<file path="config.mk">
export PLATFORM = ihp-sg13g2
export DESIGN_NAME = pll_dyn_cfg_ctrl_flat
export DESIGN_NICKNAME = d
export VERILOG_FILES = /design/src/rtl/pll_dyn_cfg_ctrl_pkg.sv /design/src/rtl/pll_dyn_cfg_ctrl_if.sv /design/src/rtl/pll_dyn_cfg_ctrl_sync_2ff.sv /design/src/rtl/pll_dyn_cfg_ctrl.sv /design/src/flat_wrapper.sv
export SDC_FILE = /design/constraint.sdc
export NUM_CORES = 1
export LEC_CHECK = 0
export ABC_AREA = 1
export BUFFER_PORTS_ARGS = -buffer_cell sg13g2_buf_4
export CAP_MARGIN = 20
export CORE_UTILIZATION = 40
export CTS_BUF_LIST = sg13g2_buf_2 sg13g2_buf_4 sg13g2_buf_8
export DETAILED_ROUTE_END_ITERATION = 10
export PLACE_DENSITY_LB_ADDON = 0.25
export SLEW_MARGIN = 20
export SYNTH_ARGS = -nofsm -noshare
export SYNTH_HDL_FRONTEND = slang
export SYNTH_SLANG_ARGS = --single-unit
export TNS_END_PERCENT = 20
</file>
<file path="constraint.sdc">
create_clock -name clk -period 2.2 [get_ports clk]
set_clock_uncertainty 0.15 [all_clocks]
set_input_delay 0.22 -clock clk [delete_from_list [all_inputs] [get_ports clk]]
set_output_delay 0.22 -clock clk [all_outputs]
set_load 0.05 [all_outputs]
</file>
<file path="src/rtl/pll_dyn_cfg_ctrl_pkg.sv">
// Shared widths, FSM states and state-class helpers for the PLL dynamic-config controller.
package pll_dyn_cfg_ctrl_pkg;

  localparam int unsigned DIV_W  = 10;
  localparam int unsigned PH_W   = 13;
  localparam int unsigned LOSS_W = 8;

  typedef enum logic [2:0] {
    ST_IDLE      = 3'd0,
    ST_PWD       = 3'd1,
    ST_RST       = 3'd2,
    ST_WAIT_LOCK = 3'd3,
    ST_LOCKED    = 3'd4,
    ST_ERR       = 3'd5
  } state_t;

  // States in which a new configuration may be offered.
  function automatic logic state_accepts(input state_t s);
    return s inside {ST_IDLE, ST_LOCKED, ST_ERR};
  endfunction

  // States that belong to an active power-down/reset/lock sequence.
  function automatic logic state_busy(input state_t s);
    return s inside {ST_PWD, ST_RST, ST_WAIT_LOCK};
  endfunction

  // States in which the PLL is held in reset.
  function automatic logic state_holds_rst(input state_t s);
    return s inside {ST_IDLE, ST_PWD, ST_RST, ST_ERR};
  endfunction

endpackage

</file>
<file path="src/rtl/pll_dyn_cfg_ctrl_if.sv">
// Configuration handshake bus between system control logic and the PLL controller.
interface pll_dyn_cfg_ctrl_if
  import pll_dyn_cfg_ctrl_pkg::*;
#(
  parameter int unsigned NUM_CH = 5
);

  logic                     cfg_valid;
  logic                     cfg_ready;
  logic [DIV_W-1:0]         cfg_idiv;
  logic [DIV_W-1:0]         cfg_fdiv;
  logic [NUM_CH*DIV_W-1:0]  cfg_odiv;
  logic [NUM_CH*DIV_W-1:0]  cfg_duty;
  logic [NUM_CH*PH_W-1:0]   cfg_phase;

  modport master (
    output cfg_valid, cfg_idiv, cfg_fdiv, cfg_odiv, cfg_duty, cfg_phase,
    input  cfg_ready
  );

  modport slave (
    input  cfg_valid, cfg_idiv, cfg_fdiv, cfg_odiv, cfg_duty, cfg_phase,
    output cfg_ready
  );

endinterface

</file>
<file path="src/rtl/pll_dyn_cfg_ctrl_sync_2ff.sv">
// Two-flop synchronizer bringing the asynchronous PLL lock into the clk domain.
module pll_dyn_cfg_ctrl_sync_2ff (
  input  logic clk,
  input  logic rst,
  input  logic d,
  output logic q
);

  logic meta;

  // Shift the raw input through two flops; both clear on reset.
  always_ff @(posedge clk) begin
    if (rst) begin
      meta <= 1'b0;
      q    <= 1'b0;
    end else begin
      meta <= d;
      q    <= meta;
    end
  end

endmodule

</file>
<file path="src/rtl/pll_dyn_cfg_ctrl.sv">
// Initiator of the PLL dynamic-configuration sequence: accepts a config,
// powers down and resets the PLL, qualifies lock and relocks on lock loss.
module pll_dyn_cfg_ctrl
  import pll_dyn_cfg_ctrl_pkg::*;
#(
  parameter int unsigned NUM_CH       = 5,
  parameter int unsigned PWD_CYCLES   = 10,
  parameter int unsigned RST_CYCLES   = 10,
  parameter int unsigned LOCK_STABLE  = 16,
  parameter int unsigned LOCK_TIMEOUT = 100000,
  parameter int unsigned DEF_ODIV     = 100,
  parameter int unsigned DEF_DUTY     = 100,
  parameter int unsigned DEF_PHASE    = 16
) (
  input  logic                     clk,
  input  logic                     rst,
  pll_dyn_cfg_ctrl_if.slave        cfg,
  input  logic                     pll_lock,
  output logic                     pll_pwd,
  output logic                     pll_rst,
  output logic [DIV_W-1:0]         dyn_idiv,
  output logic [DIV_W-1:0]         dyn_fdiv,
  output logic [NUM_CH*DIV_W-1:0]  dyn_odiv,
  output logic [NUM_CH*DIV_W-1:0]  dyn_duty,
  output logic [NUM_CH*PH_W-1:0]   dyn_phase,
  output logic                     locked,
  output logic                     busy,
  output logic                     done,
  output logic                     err_param,
  output logic                     err_timeout,
  output logic                     err_lost,
  output logic [LOSS_W-1:0]        loss_cnt
);

  localparam int unsigned SEQ_MAX = (PWD_CYCLES > RST_CYCLES) ? PWD_CYCLES : RST_CYCLES;
  localparam int unsigned CNT_MAX = (LOCK_TIMEOUT > SEQ_MAX) ? LOCK_TIMEOUT : SEQ_MAX;
  localparam int unsigned CNT_W   = $clog2(CNT_MAX + 1);
  localparam int unsigned STB_W   = $clog2(LOCK_STABLE + 1);

  state_t             state, state_next;
  logic [CNT_W-1:0]   cnt, cnt_next;
  logic [STB_W-1:0]   stable, stable_next;
  logic               lock_s;
  logic               cfg_ok, xfer, accept, loss;

  logic               pll_pwd_d, pll_rst_d, ready_d, busy_d, locked_d, done_d;
  logic               err_param_d, err_timeout_d, err_lost_d;
  logic [LOSS_W-1:0]  loss_cnt_d;

  pll_dyn_cfg_ctrl_sync_2ff u_lock_sync (
    .clk (clk),
    .rst (rst),
    .d   (pll_lock),
    .q   (lock_s)
  );

  // A config is usable only if no divider is zero.
  always_comb begin
    cfg_ok = (cfg.cfg_idiv != '0) && (cfg.cfg_fdiv != '0);
    for (int i = 0; i < int'(NUM_CH); i++) begin
      if (cfg.cfg_odiv[i*DIV_W +: DIV_W] == '0) cfg_ok = 1'b0;
    end
  end

  assign xfer   = cfg.cfg_valid && cfg.cfg_ready;
  assign accept = xfer && cfg_ok;
  // A simultaneous accepted config takes priority over a lock loss.
  assign loss   = (state == ST_LOCKED) && !lock_s && !accept;

  // State register.
  always_ff @(posedge clk) begin
    if (rst) state <= ST_IDLE;
    else     state <= state_next;
  end

  // Next state plus the shared phase/timeout counter and lock-stability counter.
  always_comb begin
    state_next  = state;
    cnt_next    = '0;
    stable_next = '0;
    case (state)
      ST_IDLE, ST_ERR: if (accept) state_next = ST_PWD;
      ST_PWD:          if (cnt == CNT_W'(PWD_CYCLES - 1)) state_next = ST_RST;
      ST_RST:          if (cnt == CNT_W'(RST_CYCLES - 1)) state_next = ST_WAIT_LOCK;
      ST_WAIT_LOCK: begin
        if (lock_s && (stable == STB_W'(LOCK_STABLE - 1))) state_next = ST_LOCKED;
        else if (cnt == CNT_W'(LOCK_TIMEOUT - 1))           state_next = ST_ERR;
      end
      ST_LOCKED: begin
        if (accept)    state_next = ST_PWD;
        else if (loss) state_next = ST_RST;
      end
      default:         state_next = ST_IDLE;
    endcase
    if ((state_next == state) && state_busy(state)) cnt_next = cnt + CNT_W'(1);
    if ((state == ST_WAIT_LOCK) && (state_next == ST_WAIT_LOCK) && lock_s)
      stable_next = stable + STB_W'(1);
  end

  // Output values for the coming cycle, derived from the state being entered.
  always_comb begin
    pll_pwd_d     = (state_next == ST_PWD);
    pll_rst_d     = state_holds_rst(state_next);
    ready_d       = state_accepts(state_next);
    busy_d        = state_busy(state_next);
    locked_d      = (state_next == ST_LOCKED);
    done_d        = (state_next == ST_LOCKED) && (state != ST_LOCKED);
    err_param_d   = xfer && !cfg_ok;
    err_timeout_d = err_timeout;
    err_lost_d    = err_lost;
    loss_cnt_d    = loss_cnt;
    if (accept) begin
      err_timeout_d = 1'b0;
      err_lost_d    = 1'b0;
      loss_cnt_d    = '0;
    end else begin
      if ((state == ST_WAIT_LOCK) && (state_next == ST_ERR)) err_timeout_d = 1'b1;
      if (loss) begin
        err_lost_d = 1'b1;
        if (loss_cnt != '1) loss_cnt_d = loss_cnt + LOSS_W'(1);
      end
    end
  end

  // Counters, registered outputs and the config registers driven to the PLL.
  always_ff @(posedge clk) begin
    if (rst) begin
      cnt           <= '0;
      stable        <= '0;
      pll_pwd       <= 1'b0;
      pll_rst       <= 1'b1;
      cfg.cfg_ready <= 1'b1;
      busy          <= 1'b0;
      locked        <= 1'b0;
      done          <= 1'b0;
      err_param     <= 1'b0;
      err_timeout   <= 1'b0;
      err_lost      <= 1'b0;
      loss_cnt      <= '0;
      dyn_idiv      <= DIV_W'(2);
      dyn_fdiv      <= DIV_W'(32);
      dyn_odiv      <= {NUM_CH{DIV_W'(DEF_ODIV)}};
      dyn_duty      <= {NUM_CH{DIV_W'(DEF_DUTY)}};
      dyn_phase     <= {NUM_CH{PH_W'(DEF_PHASE)}};
    end else begin
      cnt           <= cnt_next;
      stable        <= stable_next;
      pll_pwd       <= pll_pwd_d;
      pll_rst       <= pll_rst_d;
      cfg.cfg_ready <= ready_d;
      busy          <= busy_d;
      locked        <= locked_d;
      done          <= done_d;
      err_param     <= err_param_d;
      err_timeout   <= err_timeout_d;
      err_lost      <= err_lost_d;
      loss_cnt      <= loss_cnt_d;
      if (accept) begin
        dyn_idiv  <= cfg.cfg_idiv;
        dyn_fdiv  <= cfg.cfg_fdiv;
        dyn_odiv  <= cfg.cfg_odiv;
        dyn_duty  <= cfg.cfg_duty;
        dyn_phase <= cfg.cfg_phase;
      end
    end
  end

endmodule

</file>
<file path="src/flat_wrapper.sv">
// flat-port wrapper written by rule: the top's interface ports become plain ports
module pll_dyn_cfg_ctrl_flat import pll_dyn_cfg_ctrl_pkg::*;
#(
  parameter int unsigned NUM_CH       = 5,
  parameter int unsigned PWD_CYCLES   = 10,
  parameter int unsigned RST_CYCLES   = 10,
  parameter int unsigned LOCK_STABLE  = 16,
  parameter int unsigned LOCK_TIMEOUT = 100000,
  parameter int unsigned DEF_ODIV     = 100,
  parameter int unsigned DEF_DUTY     = 100,
  parameter int unsigned DEF_PHASE    = 16
)
  (clk, rst, pll_lock, pll_pwd, pll_rst, dyn_idiv, dyn_fdiv, dyn_odiv, dyn_duty, dyn_phase, locked, busy, done, err_param, err_timeout, err_lost, loss_cnt, cfg_cfg_valid, cfg_cfg_idiv, cfg_cfg_fdiv, cfg_cfg_odiv, cfg_cfg_duty, cfg_cfg_phase, cfg_cfg_ready);
  pll_dyn_cfg_ctrl_if #(.NUM_CH(NUM_CH)) cfg_i ();
  input  logic clk;
  input  logic rst;
  input  logic pll_lock;
  output logic pll_pwd;
  output logic pll_rst;
  output logic [DIV_W-1:0] dyn_idiv;
  output logic [DIV_W-1:0] dyn_fdiv;
  output logic [NUM_CH*DIV_W-1:0] dyn_odiv;
  output logic [NUM_CH*DIV_W-1:0] dyn_duty;
  output logic [NUM_CH*PH_W-1:0] dyn_phase;
  output logic locked;
  output logic busy;
  output logic done;
  output logic err_param;
  output logic err_timeout;
  output logic err_lost;
  output logic [LOSS_W-1:0] loss_cnt;
  input wire logic [$bits(cfg_i.cfg_valid)-1:0] cfg_cfg_valid;
  input wire logic [$bits(cfg_i.cfg_idiv)-1:0] cfg_cfg_idiv;
  input wire logic [$bits(cfg_i.cfg_fdiv)-1:0] cfg_cfg_fdiv;
  input wire logic [$bits(cfg_i.cfg_odiv)-1:0] cfg_cfg_odiv;
  input wire logic [$bits(cfg_i.cfg_duty)-1:0] cfg_cfg_duty;
  input wire logic [$bits(cfg_i.cfg_phase)-1:0] cfg_cfg_phase;
  output wire logic [$bits(cfg_i.cfg_ready)-1:0] cfg_cfg_ready;
  assign cfg_i.cfg_valid = cfg_cfg_valid;
  assign cfg_i.cfg_idiv = cfg_cfg_idiv;
  assign cfg_i.cfg_fdiv = cfg_cfg_fdiv;
  assign cfg_i.cfg_odiv = cfg_cfg_odiv;
  assign cfg_i.cfg_duty = cfg_cfg_duty;
  assign cfg_i.cfg_phase = cfg_cfg_phase;
  assign cfg_cfg_ready = cfg_i.cfg_ready;
  pll_dyn_cfg_ctrl #(.NUM_CH(NUM_CH), .PWD_CYCLES(PWD_CYCLES), .RST_CYCLES(RST_CYCLES), .LOCK_STABLE(LOCK_STABLE), .LOCK_TIMEOUT(LOCK_TIMEOUT), .DEF_ODIV(DEF_ODIV), .DEF_DUTY(DEF_DUTY), .DEF_PHASE(DEF_PHASE)) u_core (.clk(clk), .rst(rst), .cfg(cfg_i), .pll_lock(pll_lock), .pll_pwd(pll_pwd), .pll_rst(pll_rst), .dyn_idiv(dyn_idiv), .dyn_fdiv(dyn_fdiv), .dyn_odiv(dyn_odiv), .dyn_duty(dyn_duty), .dyn_phase(dyn_phase), .locked(locked), .busy(busy), .done(done), .err_param(err_param), .err_timeout(err_timeout), .err_lost(err_lost), .loss_cnt(loss_cnt));
endmodule
</file>
=== Word level (Yosys, flattened, before mapping) ===
Cells that the tools add are included.

* Bitwise operators: 2
* Muxes and demuxes: 13
* $add $sub $neg: 3
* Reduce and logical (&&, ||, !) cells: 33
* Equality and inequality tests: 16

{| class="wikitable"
|+ Operators by type and width
! cell !! number
|-
| 10-bit logical NOT || 5
|-
| 3-bit 2-to-1 mux || 7
|-
| 10-bit nonzero test || 2
|-
| 17-bit by 1-bit adder with 17-bit output, second input constant || 1
|-
| 17-bit == test, second input constant || 1
|-
| 17-bit by 4-bit == test with 1-bit output, second input constant || 1
|-
| 3-bit one-hot mux with 5 select lines || 1
|-
| 3-bit by 2-bit == test with 1-bit output, second input constant || 4
|-
| 3-bit == test, second input constant || 4
|-
| 1-bit logical AND || 12
|-
| 3-bit nonzero test || 3
|-
| 8-bit by 1-bit adder with 8-bit output, second input constant || 1
|-
| 8-bit != test, second input constant || 1
|-
| 2-bit OR reduction || 4
|-
| 3-bit by 1-bit == test with 1-bit output, second input constant || 2
|-
| 3-bit logical NOT || 2
|-
| 5-bit by 1-bit adder with 5-bit output, second input constant || 1
|-
| 5-bit by 4-bit == test with 1-bit output, second input constant || 1
|-
| 1-bit 2-to-1 mux || 5
|-
| 4-bit nonzero test || 1
|-
| 3-bit == test || 1
|-
| 1-bit logical NOT || 3
|-
| 3-bit != test, second input constant || 1
|-
| 1-bit inverter || 2
|-
| 2-bit AND reduction || 1
|}

* Bits in registers: 229
* Logic and storage cells: 87
* Output and inout bits: 202
* Input bits: 189

=== Longest topological paths before layout ===
Gate-level depths: netlist (run 1).

* Depth in word-level cells: 18
* Depth in mapped cells: 16
* Depth with buffers taken out: 15

=== Cells and area by module ===
Synthesis (run 1) repeated with hierarchy kept, for this count alone.

* Cell total of the unflattened synthesis: 1092
* Area total of the unflattened synthesis: 18053.3 um^2

{| class="wikitable"
|+ Modules (own cells, without submodules)
! module !! cells each !! seq. area each (um^2) !! area each (um^2) !! instances
|-
| pll_dyn_cfg_ctrl || 1085 || 11120.5 || 17911.8 || 1
|-
| pll_dyn_cfg_ctrl_sync_2ff || 7 || 98.0 || 141.5 || 1
|}

=== Worst setup path after synthesis (run 1) ===
Ideal clock, no wire load.

* Path kind: register to register
* Start: register u_core.cnt[0]
* End: register u_core.cnt[16]
* Path slack: 0.620 ns
* Clock period less this slack: 1.580 ns
* Setup time: 0.119 ns
* Data required time: 1.931 ns
* Cell stages (with the launch flop): 10
* Path buffers: 0
* Arrival time: 1.311 ns
* Path through: dfrbpq_1 -> nand2_2 -> nor3_2 -> nand4_1 -> nor3_2 -> nand4_1 -> nor3_2 -> nand3_1 -> nand2_1 -> nor2b_2

* Cells in the longest elaborated chain, start to end: 8
* Elaborated cells on any way between the ends: 12
* Those cells by class: add/sub (1); eq/ne (3); mux (5); bitwise (1); reduce/logical (2)

{| class="wikitable"
|+ RTL lines
! element !! RTL line !! text
|-
| from (decl) || pll_dyn_cfg_ctrl.sv:41 || <nowiki>logic [CNT_W-1:0] cnt, cnt_next;</nowiki>
|-
| from (signal assigned) || pll_dyn_cfg_ctrl.sv:146 || <nowiki>cnt <= cnt_next;</nowiki>
|-
| 17-bit == test || pll_dyn_cfg_ctrl.sv:87 || <nowiki>else if (cnt == CNT_W'(LOCK_TIMEOUT - 1)) state_next = ST_ERR;</nowiki>
|-
| 3-bit 2-to-1 mux || pll_dyn_cfg_ctrl.sv:87 ||
|-
| 3-bit 2-to-1 mux || pll_dyn_cfg_ctrl.sv:86 || <nowiki>if (lock_s && (stable == STB_W'(LOCK_STABLE - 1))) state_next = ST_LOCKED;</nowiki>
|-
| 3-bit one-hot mux with 5 select lines || pll_dyn_cfg_ctrl.sv:81 || <nowiki>case (state)</nowiki>
|-
| 3-bit == test || pll_dyn_cfg_ctrl.sv:95 || <nowiki>if ((state_next == state) && state_busy(state)) cnt_next = cnt + CNT_W'(1);</nowiki>
|-
| 1-bit logical AND || pll_dyn_cfg_ctrl.sv:95 ||
|-
| 1-bit inverter (no line) || - ||
|-
| 2-bit OR reduction (no line) || - ||
|}

Several ways; a longest one is shown, not always the timed one.
A chain may end at the register's enable or synchronous reset.

=== Worst setup path after layout (run 1) ===
* Start: input cfg_cfg_odiv[21]
* End: register u_core.dyn_duty[46]

* Cells in the longest elaborated chain, start to end: 5

{| class="wikitable"
|+ RTL lines
! element !! RTL line !! text
|-
| from (decl) || flat_wrapper.sv:35 || <nowiki>input wire logic [$bits(cfg_i.cfg_odiv)-1:0] cfg_cfg_odiv;</nowiki>
|-
| 10-bit logical NOT || pll_dyn_cfg_ctrl.sv:61 || <nowiki>if (cfg.cfg_odiv[i*DIV_W +: DIV_W] == '0) cfg_ok = 1'b0;</nowiki>
|-
| 1-bit 2-to-1 mux (3 in a row) || pll_dyn_cfg_ctrl.sv:61 ||
|-
| 1-bit logical AND || pll_dyn_cfg_ctrl.sv:66 || <nowiki>assign accept = xfer && cfg_ok;</nowiki>
|-
| to (signal assigned) || pll_dyn_cfg_ctrl.sv:143 || <nowiki>dyn_duty <= {NUM_CH{DIV_W'(DEF_DUTY)}};</nowiki>
|-
| to (signal assigned) || pll_dyn_cfg_ctrl.sv:162 || <nowiki>dyn_duty <= cfg.cfg_duty;</nowiki>
|-
| to (decl) || pll_dyn_cfg_ctrl.sv:24 || <nowiki>output logic [NUM_CH*DIV_W-1:0] dyn_duty,</nowiki>
|}

Every way passes these cells.

==> impl_metrics.json, run 1 <==
{
  "tightest_slew_ns": 0.307,
  "placed_area_sq_mm": 0.0259,
  "relSlewSlack_pct": 87.8,
  "antenna_cells": 0,
  "synth_warnings": 1,
  "synthTopCellsByCount": "dfrbpq_1, inv_1, a21oi_1",
  "drc": 0,
  "post-route-period-util_pct": 96.2,
  "cts_tree": "built",
  "yosysMostFrequentCell": "dfrbpq_1",
  "holdPathEnd": "u_core.dyn_duty[14]",
  "io_pins": 391,
  "ant_nets": 0,
  "place_congestion": 0.601,
  "synth_area_sq_mm": 0.0181,
  "period_minus_slack_ns": 2.12,
  "path_clk_slew_ns": 0.03,
  "dieArea_sq_mm": 0.0614,
  "p_leak_nw": 1170,
  "antenna_found_initial": 0,
  "routedWlPerCell_um": 26.3,
  "yosysSeqAreaShare_pct": 61.9,
  "core_area_sq_mm": 0.0441,
  "endpoint_kind": "flip-flop",
  "fmaxAchievable_ghz": 0.473,
  "startpoint_type": "input pin",
  "drive_gt1_share_pct": 24.2,
  "required_ns": 2.20,
  "maxCapViolCount": 0,
  "areaGrowthSynthToFinish_pct": 64.5,
  "grt_pass1_vias": 10500,
  "cp.arrival_ns": 2.11,
  "ys_ff_latch": 229,
  "clk_path_buf_depth": 3,
  "power.density_mw_per_mm2": 367,
  "rows": 55,
  "nets": 2170,
  "cp-startpoint": "cfg_cfg_odiv[21]",
  "syn_avg_cell_area_sq_um": 16.5,
  "viasPerCell": 5.10,
  "synthTopCellsByArea": "dfrbpq_1, a21oi_1, o21ai_1, inv_1, buf_1",
  "final_hold_viol_count": 0,
  "final-max-slew-violation-count": 0,
  "grt-ovfl-total": 0,
  "grt_start_max_net_pins": 9,
  "min_path_type": "in -> reg",
  "yosysTopAreaCellShare_pct": 61.9,
  "final_cells": 1983,
  "worstPathMaxFanout": 8,
  "min_from": "cfg_cfg_duty[14]",
  "routed_wl_mm": 52.1,
  "die_w_um": 248,
  "nWellTaps": 0,
  "synth.distinct_cells": 24,
  "path_class": "in -> reg",
  "cts_max_level": 3,
  "max-vdd-ir-drop_v": 0.00418,
  "hold_depth": 3,
  "r2r_slack_ns": 0.35,
  "grt_use_total_pct": 11.0,
  "synthCells": 1101,
  "grt_pass1_wl_mm": 77.2,
  "run_status": "finished clean",
  "finalPower_mw": 10.9,
  "die_height_um": 248,
  "r2r-end": "u_core.cnt[16]",
  "vias": 10100,
  "drt_first_pass_iters": 5,
  "postLayoutCellArea_sq_mm": 0.0298,
  "worstReg2RegStart": "u_core.cnt[0]",
  "cts_buffers": 38,
  "cts_root_buffer": "buf_8",
  "drv_fanout": 0,
  "clk_latency_ns": 0.27,
  "synth_flop_cell": "dfrbpq_1",
  "rsz0062_at_grt": "yes",
  "finalSetupViolations": 0,
  "yosysTopAreaCell": "dfrbpq_1",
  "drt_iter0_markers": 559,
  "dp_hpwl_mm": 38.7,
  "io_buffer_count": 390,
  "dp_cells": 1768,
  "clock-sinks": 229,
  "initial_core_util_pct": 41.1,
  "r2r_cells": 9
}
cells by family (layout without fill, tap and decap cells):
family / Yosys count / in the layout / synth area share (%)
other: 1 / 229 / 0.0400
xor gates and xnor gates: 5 / 5 / 0.400
buffers and inverters: 289 / 943 / 9.43
AOI/OAI and AO/OA: 389 / 389 / 19.5
and+or+nand+nor: 188 / 188 / 8.75
DFF: 229 / 229 / 61.9
flip-flops by register name, summed over array words and instances (netlist names), 3 cells and up:
name              count
u_core.dyn_phase     65
u_core.dyn_duty      50
u_core.dyn_odiv      50
u_core.cnt           17
u_core.dyn_fdiv      10
u_core.dyn_idiv      10
u_core.loss_cnt       8
u_core.stable         5
u_core.state          3
layout make-up:
cell class              count  area [sq um]
clock buffers              42           991
fillers                  2032         14300
inverters                 222          1210
multi-input cells         582          5220
flip-flops and latches    229         11200
tie cells                 229          1660
repair buffers            679          9510
critical path: stages:
cell and delay, ns:
dlygate4sd3_1 0.36, buf_4 0.09, inv_1 0.04, nand2_1 0.05, nor3_2 0.05, nand2_1 0.04, nand2_1 0.08, nor2b_2 0.07
nand3_1 0.15, buf_8 0.12, inv_1 0.06, buf_8 0.10, buf_8 0.08, buf_4 0.11, a21oi_1 0.06, dlygate4sd3_1 0.38
o21ai_1 0.04
per-stage QoR:
step | setup WS (ns) | hold WS, ns | setup TNS, ns | utilization [%]
3_3_place_gp | -0.0580 | 0.0988 | -0.676 | 58.8
5_1_grt | -0.0317 | 0.00456 | -0.109 | 67.6
3_5_place_dp | -0.0971 | 0.102 | -2.06 | 58.8
4_1_cts | 0.00822 | 0.000140 | 0 | 67.3
2_1_floorplan | 0.620 | 0.0963 | 0 | -
6_report | 0.0843 | 0.0296 | 0 | 67.6
worst max path at each step:
stage | to | slack, ns | cells past startpoint
floorplan | u_core.cnt[16] | 0.62 | 9
global placement | u_core.dyn_phase[45] | -0.06 | 14
detailed placement | u_core.dyn_duty[37] | -0.1 | 14
CTS | u_core.dyn_duty[37] | 0.008 | 15
global route | u_core.cnt[6] | -0.03 | 16
finish | u_core.dyn_duty[46] | 0.08 | 17
placed cells by master, fill, tap and decap left out:
| master | netlist | final |
|---|---|---|
| o21ai_1 | 186 | 186 |
| buf_8 | 0 | 50 |
| nor2_2 | 0 | 1 |
| inv_1 | 219 | 219 |
| a22oi_1 | 1 | 1 |
| dlygate4sd3_1 | 0 | 172 |
| buf_4 | 1 | 392 |
| nor2_1 | 44 | 43 |
| nand2b_1 | 8 | 8 |
| buf_1 | 65 | 83 |
| buf_2 | 1 | 24 |
| nor2b_2 | 1 | 2 |
| and2_1 | 4 | 4 |
| nor3_1 | 29 | 28 |
| inv_2 | 3 | 3 |
| xnor2_1 | 5 | 5 |
| nor4_2 | 0 | 1 |
| nand3b_1 | 1 | 1 |
| nand2_2 | 1 | 3 |
| a21oi_1 | 202 | 202 |
| nor3_2 | 3 | 4 |
| nor2b_1 | 13 | 12 |
| nand2_1 | 55 | 53 |
| tiehi | 1 | 229 |
| nand3_1 | 13 | 13 |
| dfrbpq_1 | 229 | 229 |
| nand4_1 | 7 | 7 |
| nor4_1 | 9 | 8 |
timing repair:
item,CTS,global route
hold buffers,170,2
endpoints found under the hold margin,169,2
setup buffers,0,1
resized for setup,0,19
setup endpoints to repair,0,75
power breakdown:
group | total, mW | switching, mW | internal [mW]
clock network | 2.48 | 1.07 | 1.41
logic | 2.25 | 1.34 | 0.914
registers | 6.21 | 0.147 | 6.06
total | 10.9 | 2.55 | 8.38
per-layer routing:
metal   track usage (%)  wire (um)
Metal4            0.233       1530
Metal3             17.3      23100
Metal2             27.5      27500
Metal5                0          0
(Power assumes the default switching activity.)
==> inputs of run 2 (changes only) <==
--- a/config.mk
+++ b/config.mk
@@ -8,11 +8,11 @@
 export ABC_AREA = 1
 export BUFFER_PORTS_ARGS = -buffer_cell sg13g2_buf_4
 export CAP_MARGIN = 20
-export CORE_UTILIZATION = 40
+export CORE_UTILIZATION = 50
 export CTS_BUF_LIST = sg13g2_buf_2 sg13g2_buf_4 sg13g2_buf_8
 export DETAILED_ROUTE_END_ITERATION = 10
 export PLACE_DENSITY_LB_ADDON = 0.25
-export SLEW_MARGIN = 20
+export SETUP_SLACK_MARGIN = 0.1
 export SYNTH_ARGS = -nofsm -noshare
 export SYNTH_HDL_FRONTEND = slang
 export SYNTH_SLANG_ARGS = --single-unit
==> impl_metrics.json, run 2 (synthesis gave the netlist of run 1 again) <==
{
  "dp_hpwl_mm": 38.8,
  "cts_tree": "built",
  "min_from": "cfg_cfg_phase[47]",
  "crit_buf_inv": 6,
  "post-route-period-util_pct": 93.5,
  "rows": 49,
  "routed_wl_mm": 57.8,
  "worstReg2RegStart": "u_core.cnt[0]",
  "grt_pass1_vias": 10700,
  "hold_depth": 3,
  "place_congestion": 0.610,
  "required_ns": 2.19,
  "cts_root_buffer": "buf_8",
  "period_minus_slack_ns": 2.06,
  "worstPathMaxFanout": 8,
  "path_class": "in -> reg",
  "postLayoutCellArea_sq_mm": 0.0294,
  "final-max-slew-violation-count": 0,
  "r2r_slack_ns": 0.26,
  "wl_metal3_mm": 24.1,
  "min_path_type": "in -> reg",
  "final_cells": 1962,
  "max-vdd-ir-drop_v": 0.00804,
  "relSlewSlack_pct": 90.3,
  "grt_use_total_pct": 14.4,
  "cp.arrival_ns": 2.05,
  "dp_cells": 1760,
  "fin_tns_setup_ns": 0,
  "p_leak_nw": 674,
  "routedWlPerCell_um": 29.4,
  "drc": 0,
  "vias": 10800,
  "grt_pass1_wl_mm": 83.1,
  "drive_gt1_share_pct": 23.4,
  "power.density_mw_per_mm2": 374,
  "antenna_found_initial": 0,
  "core_area_sq_mm": 0.0352,
  "run_status": "finished clean",
  "antenna_cells": 0,
  "tightest_slew_ns": 0.243,
  "nWellTaps": 0,
  "areaGrowthSynthToFinish_pct": 61.9,
  "die_w_um": 225,
  "wirelength_metal2_mm": 30.1,
  "endpoint_kind": "flip-flop",
  "final_hold_viol_count": 0,
  "io_buffer_count": 390,
  "initial_core_util_pct": 51.5,
  "nets": 2149,
  "final_cell_mix": "buf_4, dfrbpq_1, tiehi",
  "io_pins": 391,
  "r2r_cells": 11,
  "largest_register_ffs": 65,
  "clk_path_buf_depth": 3,
  "wl_metal4_mm": 3.30,
  "rsz0062_at_grt": "yes",
  "cpPeakStageDelay_ns": 0.37,
  "placed_area_sq_mm": 0.0258,
  "crit_family": "buffers and inverters",
  "ant_nets": 0,
  "die_height_um": 225,
  "path_clk_slew_ns": 0.04,
  "maxCapViolCount": 0,
  "grt-ovfl-total": 0,
  "cpMaxStageDelayCell": "dlygate4sd3_1",
  "top_regs": "u_core.dyn_phase: 65 flops, u_core.dyn_duty: 50 flops, u_core.dyn_odiv: 50 flops",
  "holdPathEnd": "u_core.dyn_phase[47]",
  "finalPower_mw": 11.0,
  "drt_first_pass_iters": 5,
  "r2r-end": "u_core.cnt[16]",
  "startpoint_type": "input pin",
  "final_common_cell": "buf_4",
  "fmaxAchievable_ghz": 0.486,
  "crit_chain": "dlygate4sd3_1 > buf_4 > nor4_1 > nand2_1 > nand2_1 > nor2_1 > nand3_1 > buf_8 > buf_1 > buf_1 > buf_1 > o21ai_1 > a21oi_1",
  "path_common_cell": "buf_1",
  "cts_buffers": 38,
  "clock-sinks": 229,
  "finalSetupViolations": 0,
  "clk_latency_ns": 0.27,
  "viasPerCell": 5.51,
  "drt_iter0_markers": 742,
  "drv_fanout": 0,
  "dieArea_sq_mm": 0.0508,
  "grt_start_max_net_pins": 9,
  "largest_register": "u_core.dyn_phase",
  "cts_max_level": 3
}
-- run 2: cell types whose count changed in the layout (fill, tap and decap cells not counted) --
cell | previous run | this run
dlygate4sd3_1 | 172 | 152
buf_1 | 83 | 97
buf_2 | 24 | 14
buf_8 | 50 | 45
nand2_1 | 53 | 54
nand2_2 | 3 | 2
nor2_1 | 43 | 44
nor2_2 | 1 | 0
nor2b_1 | 12 | 13
nor2b_2 | 2 | 1
nor3_1 | 28 | 29
nor3_2 | 4 | 3
nor4_1 | 8 | 9
nor4_2 | 1 | 0
-- run 2: cell type report --
type | count | area (sq um)
clock buffer | 42 | 991
fill | 1147 | 5860
inverter | 222 | 1210
multi-input combinational | 582 | 5190
sequential | 229 | 11200
tie | 229 | 1660
timing repair buffer | 658 | 9070
-- run 2: timing repair --
| item | in CTS | in global routing |
|---|---|---|
| resized for setup | 0 | 1 |
| hold buffers | 144 | 8 |
| endpoints found under the setup margin | 0 | 133 |
| setup buffers | 0 | 8 |
| endpoints found under the hold margin | 148 | 8 |
-- run 2: routing by layer --
metal	global-route usage (%)	share of wire, %	vias up
Metal1	-	-	5250
Metal2	36.9	52	5099
Metal3	21.2	42	441
Metal4	1.01	5.7	14
Metal5	0.177	0.46	-
-- run 2: how the worst max path moves through the flow --
| stage | from | endpoint | slack, ns | cells past startpoint |
|---|---|---|---|---|
| final | cfg_cfg_odiv[45] | u_core.dyn_duty[43] | 0.14 | 13 |
| after detailed placement | cfg_cfg_idiv[0] | u_core.dyn_phase[32] | 0.02 | 14 |
| after global placement | cfg_cfg_idiv[0] | u_core.loss_cnt[3] | 0.1 | 14 |
| after CTS | cfg_cfg_odiv[45] | u_core.dyn_phase[32] | 0.10 | 13 |
| after global routing | cfg_cfg_odiv[45] | u_core.dyn_duty[43] | 0.05 | 13 |
| after floorplan | u_core.cnt[0] | u_core.cnt[16] | 0.62 | 9 |
-- run 2: where the power goes --
part	switching [mW]	internal [mW]
clock network	1.11	1.41
logic	1.38	0.865
registers	0.166	6.06
-- run 2: worst reg2reg max path, stage delays in order, from the launching register on --
cell and delay, ns:
dfrbpq_1 0.23, nand2_2 0.08, nor3_2 0.13, nand4_1 0.14, buf_4 0.12, nor3_2 0.13
nand4_1 0.25, nor3_2 0.21, buf_2 0.14, nand3_1 0.09, nand2_1 0.05, nor2b_2 0.10
-- run 2: through the flow --
step / hold slack (ns) / utilization, % / worst slack [ns]
6_report: 0.00593 / 83.4 / 0.142
3_3_place_gp: 0.105 / 73.2 / 0.0994
2_1_floorplan: 0.0963 / - / 0.620
4_1_cts: 0.000182 / 82.8 / 0.102
3_5_place_dp: 0.105 / 73.3 / 0.0219
5_1_grt: -0.00929 / 83.4 / 0.0456
==> inputs of run 3 (changes only) <==
--- a/config.mk
+++ b/config.mk
@@ -15,5 +15,6 @@
 export SETUP_SLACK_MARGIN = 0.1
 export SYNTH_ARGS = -nofsm -noshare
 export SYNTH_HDL_FRONTEND = slang
+export SYNTH_HIERARCHICAL = 1
 export SYNTH_SLANG_ARGS = --single-unit
 export TNS_END_PERCENT = 20
==> impl_metrics.json, run 3 <==
{
  "run_status": "finished clean",
  "endpoint_kind": "flip-flop",
  "viasPerCell": 5.61,
  "io_pins": 391,
  "areaGrowthSynthToFinish_pct": 60.5,
  "p_comb_share_pct": 18.5,
  "nets": 2121,
  "cts_tree": "built",
  "final_hold_viol_count": 0,
  "routed_wl_mm": 55.9,
  "synthCells": 1092,
  "synthTopCellsByCount": "dfrbpq_1, inv_1, a21oi_1",
  "yosysMostFrequentCell": "dfrbpq_1",
  "tightest_slew_ns": 0.283,
  "required_ns": 2.19,
  "r2r-end": "u_core/cnt[6]",
  "dp_hpwl_mm": 39.1,
  "synth_warnings": 5,
  "finalPower_mw": 10.6,
  "seqPwrFrac_pct": 58.0,
  "rows": 49,
  "synth_comb_area_leader": "compound AO/OA/AOI/OAI gates",
  "synthTopCellsByArea": "dfrbpq_1, a21oi_1, o21ai_1, inv_1, buf_1",
  "crit_chain": "buf_4 > inv_1 > nand4_1 > nor3_1 > nor2_1 > nand2_1 > nor2_1 > nand2_2 > inv_1 > buf_1 > buf_1 > buf_1 > o21ai_1 > a21oi_1",
  "initial_core_util_pct": 51.4,
  "finalSetupViolations": 0,
  "drc": 0,
  "crit_family": "buffers and inverters",
  "largest_register": "u_core/dyn_phase",
  "grt-ovfl-total": 0,
  "worstReg2RegStart": "u_core/stable[0]",
  "hold_depth": 3,
  "dp_cells": 1749,
  "final_cells": 1934,
  "grt_pass1_wl_mm": 82.5,
  "post-route-period-util_pct": 85.9,
  "fmaxAchievable_ghz": 0.529,
  "routedWlPerCell_um": 28.9,
  "place_congestion": 0.592,
  "relSlewSlack_pct": 88.7,
  "clk_latency_ns": 0.28,
  "cpMaxStageDelayCell": "nor2_1",
  "p_int_mw": 8.16,
  "maxCapViolCount": 0,
  "drive_gt1_share_pct": 23.4,
  "drt_iter0_markers": 817,
  "synthMuxAreaShare_pct": 0,
  "antenna_cells": 0,
  "p_leak_nw": 685,
  "fin_tns_setup_ns": 0,
  "path_clk_slew_ns": 0.03,
  "nWellTaps": 0,
  "r2r_slack_ns": 0.41,
  "min_path_type": "in -> reg",
  "cts_max_level": 3,
  "synthSimpleGateAreaFrac_pct": 8.67,
  "yosysTopAreaCellShare_pct": 62.1,
  "antenna_found_initial": 0,
  "ant_nets": 0,
  "power.density_mw_per_mm2": 364,
  "p_clk_share_pct": 23.5,
  "final_common_cell": "buf_4",
  "syn_avg_cell_area_sq_um": 16.5,
  "r2r_cells": 15,
  "startpoint_type": "input pin",
  "worstPathMaxFanout": 7,
  "p_sw_share_pct": 22.8,
  "grt_pass1_vias": 10600,
  "min_from": "cfg_cfg_duty[41]",
  "synth_xor_area_share_pct": 0.161,
  "yosysSeqAreaShare_pct": 62.1,
  "die_height_um": 225,
  "vias": 10900,
  "clk_path_buf_depth": 3,
  "holdPathEnd": "u_core/dyn_duty[41]",
  "top_regs": "u_core/dyn_phase: 65 flops, u_core/dyn_duty: 50 flops, u_core/dyn_odiv: 50 flops",
  "ys_ff_latch": 229,
  "synth_area_sq_mm": 0.0181,
  "crit_buf_inv": 6,
  "yosysTopAreaCell": "dfrbpq_1",
  "cts_root_buffer": "buf_8",
  "largest_register_ffs": 65,
  "max-vdd-ir-drop_v": 0.00622,
  "dieArea_sq_mm": 0.0506,
  "final_cell_mix": "buf_4, dfrbpq_1, tiehi",
  "rsz0062_at_grt": "no",
  "drt_first_pass_iters": 6,
  "drv_fanout": 0,
  "io_buffer_count": 390,
  "p_sw_mw": 2.40,
  "synth.distinct_cells": 27,
  "cts_buffers": 38,
  "synth_compound_area_share_pct": 19.4,
  "path_class": "in -> reg",
  "period_minus_slack_ns": 1.89,
  "synth_flop_cell": "dfrbpq_1",
  "grt_use_total_pct": 14.3,
  "core_area_sq_mm": 0.0351,
  "path_common_cell": "buf_1",
  "cp.arrival_ns": 1.88,
  "final-max-slew-violation-count": 0,
  "clock-sinks": 229,
  "die_w_um": 225,
  "grt_start_max_net_pins": 9,
  "cpPeakStageDelay_ns": 0.19
}
[run 3: worst max-delay path by stage]
stage / from / endpoint / slack [ns] / depth (start not counted)
2_1_floorplan: u_core/cnt[0] / u_core/cnt[16] / 0.74 / 9
6_report: cfg_cfg_idiv[6] / u_core/dyn_idiv[4] / 0.31 / 14
3_3_place_gp: cfg_cfg_odiv[45] / u_core/dyn_phase[9] / 0.16 / 11
4_1_cts: cfg_cfg_idiv[7] / u_core/dyn_idiv[7] / 0.33 / 14
3_5_place_dp: cfg_cfg_idiv[7] / u_core/dyn_idiv[7] / 0.003 / 14
5_1_grt: cfg_cfg_idiv[6] / u_core/dyn_idiv[4] / 0.10 / 14
[run 3: routing by layer]
| metal | part of all wire, % | track usage (%) | vias up | wire length [um] |
|---|---|---|---|---|
| Metal2 | 52 | 38.3 | 5096 | 29000 |
| Metal1 | - | - | 5170 | - |
| Metal5 | 0.21 | 0.0683 | - | 120 |
| Metal4 | 7.7 | 1.10 | 11 | 4310 |
| Metal3 | 40 | 19.9 | 573 | 22400 |
[run 3: cell type report]
class | instances | area, sq um
tie cells | 229 | 1660
multi-input cells | 570 | 5100
clock buffers | 42 | 991
flip-flops and latches | 229 | 11200
fillers | 1162 | 6140
inverters | 226 | 1230
repair buffers | 638 | 8780
[run 3: cells by family after synthesis]
| logic type | count (synthesis) |
|---|---|
| AOI/OAI and AO/OA | 385 |
| xor gates and xnor gates | 2 |
| buffers and inverters | 291 |
| DFF | 229 |
| other | 2 |
| and+or+nand+nor | 183 |
[run 3: what timing repair did]
item / in CTS / in global routing
setup endpoints to repair: 0 / 3
endpoints found under the hold margin: 140 / 3
hold buffers: 140 / 3
setup buffers: 0 / 0
resized for setup: 0 / 1
[run 3: power groups by stage]
stage          Clock [mW]  Combinational (mW)  Sequential (mW)
2_1_floorplan           0               0.379             6.68
3_3_place_gp            0                1.68             6.15
3_5_place_dp            0                1.71             6.16
4_1_cts              2.47                1.87             6.11
5_1_grt              2.64                2.05             6.14
6_report             2.48                1.95             6.13
[run 3: worst min-delay path, cell delays in order]
cell	delay [ns]
buf_4	0.06
o21ai_1	0.09
a21oi_1	0.04
[run 3: through the flow]
step	worst slack [ns]	hold slack (ns)	area (sq um)	utilization, %
CTS	0.327	0.00000899	28900	82.4
floorplan	0.739	0.0898	19700	-
global placement	0.158	0.0945	25700	73.0
finish	0.311	0.0160	29000	82.5
global route	0.101	0.00000377	29000	82.5
detailed placement	0.00299	0.0951	25700	73.0
